File: src/rtl/cache_mem_arbiter_pkg.sv
// Shared types and sizing for the cache-to-memory arbiter.
package arbiter_types;

  localparam int ADDR_W      = 32;
  localparam int LINE_W      = 256;
  localparam int BEAT_W      = 64;
  localparam int BEATS       = LINE_W / BEAT_W;
  localparam int CNT_W       = $clog2(BEATS);
  localparam int LINE_BYTES  = LINE_W / 8;

  typedef enum logic [2:0] {IDLE, I_RD, D_RD, D_WR, DONE} arb_state_t;
  typedef enum logic {INST, DATA} arb_port_t;

  // Clears the byte-offset bits so every burst starts on a line boundary
  function automatic logic [ADDR_W-1:0] line_align(input logic [ADDR_W-1:0] addr);
    return addr & ~ADDR_W'(LINE_BYTES - 1);
  endfunction

endpackage

File: src/rtl/line_beat_adaptor.sv
// Converts between one cache line and a burst of narrower memory beats.
module line_beat_adaptor
  import arbiter_types::*;
(
  input  logic              clk,
  input  logic              rst,
  input  logic              start,
  input  logic              is_write,
  input  logic [LINE_W-1:0] line_in,
  input  logic [BEAT_W-1:0] beat_rdata,
  input  logic              beat_resp,
  output logic [BEAT_W-1:0] beat_wdata,
  output logic [LINE_W-1:0] line_out,
  output logic              last
);

  logic [CNT_W-1:0]  count_q, count_d;
  logic [LINE_W-1:0] line_q, line_d;
  logic              write_q, write_d;

  // A grant restarts the count; each accepted beat advances it and, on reads, lands in its slot
  always_comb begin
    count_d = count_q;
    line_d  = line_q;
    write_d = write_q;
    if (start) begin
      count_d = '0;
      write_d = is_write;
      if (is_write) begin
        line_d = line_in;
      end
    end else if (beat_resp) begin
      count_d = count_q + CNT_W'(1);
      if (!write_q) begin
        line_d[count_q*BEAT_W +: BEAT_W] = beat_rdata;
      end
    end
  end

  // Holds the beat counter and the shared line buffer
  always_ff @(posedge clk or negedge rst) begin
    if (!rst) begin
      count_q <= '0;
      line_q  <= '0;
      write_q <= 1'b0;
    end else begin
      count_q <= count_d;
      line_q  <= line_d;
      write_q <= write_d;
    end
  end

  assign beat_wdata = line_q[count_q*BEAT_W +: BEAT_W];
  assign line_out   = line_d;
  assign last       = (count_q == CNT_W'(BEATS - 1));

endmodule

File: src/rtl/cache_mem_arbiter.sv
// Round-robin arbiter turning icache/dcache line requests into memory bursts.
module cache_mem_arbiter
  import arbiter_types::*;
(
  input  logic              clk,
  input  logic              rst,
  input  logic [ADDR_W-1:0] i_address,
  input  logic              i_read,
  output logic [LINE_W-1:0] i_rdata,
  output logic              i_resp,
  input  logic [ADDR_W-1:0] d_address,
  input  logic              d_read,
  input  logic              d_write,
  input  logic [LINE_W-1:0] d_wdata,
  output logic [LINE_W-1:0] d_rdata,
  output logic              d_resp,
  output logic [ADDR_W-1:0] pmem_address,
  output logic              pmem_read,
  output logic              pmem_write,
  output logic [BEAT_W-1:0] pmem_wdata,
  input  logic [BEAT_W-1:0] pmem_rdata,
  input  logic              pmem_resp
);

  arb_state_t        state_q;
  arb_port_t         lastGrant_q;
  logic [ADDR_W-1:0] addr_q;
  logic              pmemRead_q, pmemWrite_q, iResp_q, dResp_q;
  logic [LINE_W-1:0] iRdata_q, dRdata_q;

  logic              iReq, dReq, contention, grantData, grantInst;
  logic              startBurst, startWrite, burstActive, beatResp, lastBeat;
  logic [BEAT_W-1:0] beatWdata;
  logic [LINE_W-1:0] lineOut;

  // Chooses the winner in IDLE; on contention the port not served last time wins
  always_comb begin
    iReq        = i_read;
    dReq        = d_read | d_write;
    contention  = iReq & dReq;
    grantData   = (state_q == IDLE) && dReq && (!iReq || lastGrant_q == INST);
    grantInst   = (state_q == IDLE) && iReq && !grantData;
    startBurst  = grantData | grantInst;
    startWrite  = grantData & d_write;
    burstActive = (state_q == I_RD) || (state_q == D_RD) || (state_q == D_WR);
    beatResp    = burstActive & pmem_resp;
  end

  line_beat_adaptor u_adaptor (
    .clk        (clk),
    .rst        (rst),
    .start      (startBurst),
    .is_write   (startWrite),
    .line_in    (d_wdata),
    .beat_rdata (pmem_rdata),
    .beat_resp  (beatResp),
    .beat_wdata (beatWdata),
    .line_out   (lineOut),
    .last       (lastBeat)
  );

  // Burst sequencing FSM with all handshake outputs registered
  always_ff @(posedge clk or negedge rst) begin
    if (!rst) begin
      state_q     <= IDLE;
      lastGrant_q <= INST;
      addr_q      <= '0;
      pmemRead_q  <= 1'b0;
      pmemWrite_q <= 1'b0;
      iResp_q     <= 1'b0;
      dResp_q     <= 1'b0;
      iRdata_q    <= '0;
      dRdata_q    <= '0;
    end else begin
      iResp_q <= 1'b0;
      dResp_q <= 1'b0;
      case (state_q)
        IDLE: begin
          if (grantData) begin
            state_q     <= d_write ? D_WR : D_RD;
            addr_q      <= line_align(d_address);
            pmemWrite_q <= d_write;
            pmemRead_q  <= ~d_write;
            if (contention) lastGrant_q <= DATA;
          end else if (grantInst) begin
            state_q    <= I_RD;
            addr_q     <= line_align(i_address);
            pmemRead_q <= 1'b1;
            if (contention) lastGrant_q <= INST;
          end
        end
        I_RD, D_RD, D_WR: begin
          if (pmem_resp && lastBeat) begin
            state_q     <= DONE;
            pmemRead_q  <= 1'b0;
            pmemWrite_q <= 1'b0;
            if (state_q == I_RD) begin
              iResp_q  <= 1'b1;
              iRdata_q <= lineOut;
            end else begin
              dResp_q <= 1'b1;
              if (state_q == D_RD) dRdata_q <= lineOut;
            end
          end
        end
        DONE:    state_q <= IDLE;
        default: state_q <= IDLE;
      endcase
    end
  end

  assign i_rdata      = iRdata_q;
  assign i_resp       = iResp_q;
  assign d_rdata      = dRdata_q;
  assign d_resp       = dResp_q;
  assign pmem_address = addr_q;
  assign pmem_read    = pmemRead_q;
  assign pmem_write   = pmemWrite_q;
  assign pmem_wdata   = pmemWrite_q ? beatWdata : '0;

endmodule

File: config.mk
export PLATFORM = asap7
export DESIGN_NAME = cache_mem_arbiter
export DESIGN_NICKNAME = d
export VERILOG_FILES = /design/src/rtl/cache_mem_arbiter_pkg.sv /design/src/rtl/line_beat_adaptor.sv /design/src/rtl/cache_mem_arbiter.sv
export SDC_FILE = /design/constraint.sdc
export NUM_CORES = 2
export LEC_CHECK = 0
export BUFFER_PORTS_ARGS = -buffer_cell BUFx2_ASAP7_75t_R
export CORE_MARGIN = 1
export CORE_UTILIZATION = 55
export CORNER = TC
export DETAILED_ROUTE_END_ITERATION = 10
export HOLD_SLACK_MARGIN = 3.0
export PLACE_DENSITY = 0.85
export SYNTH_ARGS = -nofsm -noshare
export SYNTH_HDL_FRONTEND = slang
export SYNTH_SLANG_ARGS = --single-unit
File: constraint.sdc
# times in ps, capacitances in fF
create_clock -name clk -period 541 [get_ports clk]
set_clock_uncertainty 5 [all_clocks]
set_input_delay 108.2 -clock clk [delete_from_list [all_inputs] [get_ports clk]]
set_output_delay 108.2 -clock clk [all_outputs]
set_load 5 [all_outputs]
==> results.sh <==
export IMPL_post_drt_wl_per_cell_um=3.54
export IMPL_rsz0062_at_grt="false"
export IMPL_initial_utilization=0.553
export IMPL_tritoncts="done"
export IMPL_syn_inst=5095
export IMPL_syn_cell_area_um2=780
export IMPL_outcome="complete, but fails checks"
export IMPL_start_kind="flop"
export IMPL_netlist_area_leader_share=0.392
export IMPL_p_leak_nw=573
export IMPL_async_flop_share=1.00
export IMPL_routed_wl_um=24800
export IMPL_synth_largest_area_cell="DFFASRHQNx1"
export IMPL_die_w_um=39.6
export IMPL_gp_congestion=0.670
export IMPL_yosys_top_cells_area="DFFASRHQNx1, OA31x2, AOI221x1, NAND2x1, OA211x2"
export IMPL_cts_path_max_buffers=3
export IMPL_final_cell_mix="INVx1, BUFx2, DFFASRHQNx1, TIEHIx1, NAND2x1"
export IMPL_finalSetupViolations=0
export IMPL_seq_area_frac_synth=0.392
export IMPL_worstSetupStartpoint="u_adaptor.count_q[0]"
export IMPL_root_buffer="BUFx8"
export IMPL_diodes=0
export IMPL_synth_area_per_cell_um2=0.153
export IMPL_final_common_cell="INVx1"
export IMPL_min_path_type="in -> async"
export IMPL_grt_pass1_wl_um=34600
export IMPL_violations="max-slew violations"
export IMPL_cp_cell_sequence="BUFx3 > BUFx12f > OA211x2 > OA21x2 > BUFx2"
export IMPL_finalMaxSlewViolations=2
export IMPL_dieArea_um2=1570
export IMPL_clk_latency_ps=106
export IMPL_synth_seq_cells=806
export IMPL_dr_pass1_iters=6
export IMPL_vias=62325
export IMPL_grt_pass1_vias=53731
export IMPL_arrival_ps=423
export IMPL_fin_tns_setup_ps=0
export IMPL_cts_sinks=806
export IMPL_fin_crit_ps=536
export IMPL_r2r_start="lastGrant_q"
export IMPL_coreArea_um2=1410
export IMPL_area_growth_pct=15.0
export IMPL_clk_pin_slew_ps=17
export IMPL_min_period_over_period=0.991
export IMPL_grt_max_degree=124
export IMPL_io_pins=1002
export IMPL_cap_viol_max_count=0
export IMPL_finalPower_mw=12.7
export IMPL_via_per_inst=8.92
export IMPL_critPathMaxStageDelay_ps=90
export IMPL_overflow=0
export IMPL_numPortBuffers=986
export IMPL_htreeDepth=2
export IMPL_slowest_stage="OA211x2"
export IMPL_slew_headroom=-0.000660
export IMPL_worst_setup_path_type="reg -> out"
export IMPL_placement_rows=139
export IMPL_multi_input_comb_area_um2=388
export IMPL_drive_gt1_frac=0.391
export IMPL_irDropWorstVdd_v=0.00790
export IMPL_initialDrtViolationCount=1908
export IMPL_n_fill_cell=6175
export IMPL_ys_warn_count=1
export IMPL_synth_distinct_cells=36
export IMPL_cp_max_fo=77
export IMPL_route_detailed_drc=0
export IMPL_hpwl_um=17900
export IMPL_die_h_um=39.6
export IMPL_crit_required_ps=428
export IMPL_clock_fmax_ghz=1.87
export IMPL_cp_end_kind="output pin"
export IMPL_ys_flop_type="DFFASRHQNx1"
export IMPL_powerDensity_nw_per_um2=14100
export IMPL_grt_total_usage=0.180
export IMPL_final_nets=6997
export IMPL_final_antenna_net_count=0
export IMPL_tightest_slew_ps=320
export IMPL_layout_area_seq_um2=306
export IMPL_hold_violations=0
export IMPL_cts_made_buffers=45
## flip-flops by register name, indices dropped and copies added (netlist names)
name,cells
d_rdata,256
pmem_address,27
lastGrant_q,1
u_adaptor.write_q,1
i_rdata,256
state_q,3
pmem_read,1
i_resp,1
d_resp,1
pmem_write,1
u_adaptor.count_q,2
u_adaptor.line_q,256
## cell usage after synthesis, types with 2 or more instances
| cell type | number |
|---|---|
| NOR2x1 | 3 |
| BUFx12f | 12 |
| OAI21x1 | 2 |
| BUFx6f | 23 |
| OA21x2 | 65 |
| AOI221x1 | 486 |
| BUFx2 | 432 |
| AND2x2 | 81 |
| OA31x2 | 523 |
| OA211x2 | 395 |
| INVx1 | 993 |
| OR4x1 | 5 |
| AO21x1 | 32 |
| AND4x1 | 183 |
| BUFx3 | 40 |
| OR3x1 | 2 |
| OR5x1 | 10 |
| AND2x4 | 2 |
| AND3x1 | 66 |
| NAND2x1 | 629 |
| AND5x1 | 2 |
| AOI211x1 | 2 |
| BUFx4f | 10 |
| OR2x2 | 249 |
| AO221x1 | 17 |
| DFFASRHQNx1 | 806 |
| AO31x2 | 16 |
## timing repair
item | CTS | global route
endpoints found under the hold margin | 9 | 0
setup buffers | 4 | 1
hold buffers | 1 | 0
resized for setup | 1 | 7
pin swaps | 0 | 7
endpoints found under the setup margin | 42 | 18
## through the flow
step / instance area [um2] / util / hold WS [ps] / setup WS [ps] / instances
finish: 896 / 0.635 / 20.4 / 5.02 / 6989
global route: 896 / 0.635 / 14.1 / 0.400 / 6989
CTS: 895 / 0.634 / 13.3 / 26.7 / 6985
detailed placement: 876 / 0.621 / 66.7 / 89.2 / 6899
global placement: 876 / 0.621 / 65.6 / 84.5 / 6899
floorplan: 815 / - / 59.7 / 176 / 5904
## where the power goes
part	internal, mW	leakage, nW	switching [mW]
Clock	0.648	27.3	0.654
Sequential	3.08	151	0.834
Combinational	2.98	395	4.46
Total	6.71	573	5.95
## per-layer routing
| metal | GRT usage | share of wire | vias to the layer above | wire (um) |
|---|---|---|---|---|
| M1 | - | - | 19982 | - |
| M2 | 0.394 | 0.27 | 33318 | 6750 |
| M3 | 0.350 | 0.46 | 7870 | 11500 |
| M4 | 0.0878 | 0.21 | 1135 | 5120 |
| M5 | 0.0580 | 0.057 | 16 | 1410 |
| M6 | 0 | 0.00044 | 4 | 11 |
| M7 | 0.000880 | 0.00085 | - | 21 |
## cells by family (layout without fill, tap and decap cells)
family	count (synthesis)	count (layout)	share of synthesized area
DFF	806	806	0.392
and+or+nand+nor	1235	1235	0.143
xor gates and xnor gates	1	1	0.000206
AOI/OAI and AO/OA	1540	1540	0.354
other	2	811	0.000112
buffers and inverters	1511	2248	0.111
## worst max-delay path, delay by kind of cell (launching register included)
kind / cells / cell delay (ps)
AOI/OAI and AO/OA: 2 / 117
buffers and inverters: 3 / 80
DFF: 1 / 65
## final timing paths
kind / to / cells past startpoint / slack [ps]
setup / recovery: pmem_wdata[41] / 5 / 5
min in group clk: pmem_address[24] / 3 / 38
hold / removal: d_rdata[151] / 2 / 20
setup reg to reg: d_rdata[35] / 5 / 50
hold reg to reg: pmem_write / 2 / 66
max in group asynchronous: i_rdata[193] / 3 / 332
## cell type report
type,instances,share of cell area
tie cells,811,0.0396
repair buffers,1173,0.107
inverters,994,0.0487
multi-input cells,2776,0.433
clock buffers,62,0.0182
well taps,348,0.0113
clock inverters,19,0.00211
flip-flops and latches,806,0.341
Note: power is estimated with default switching activity, not from simulation.
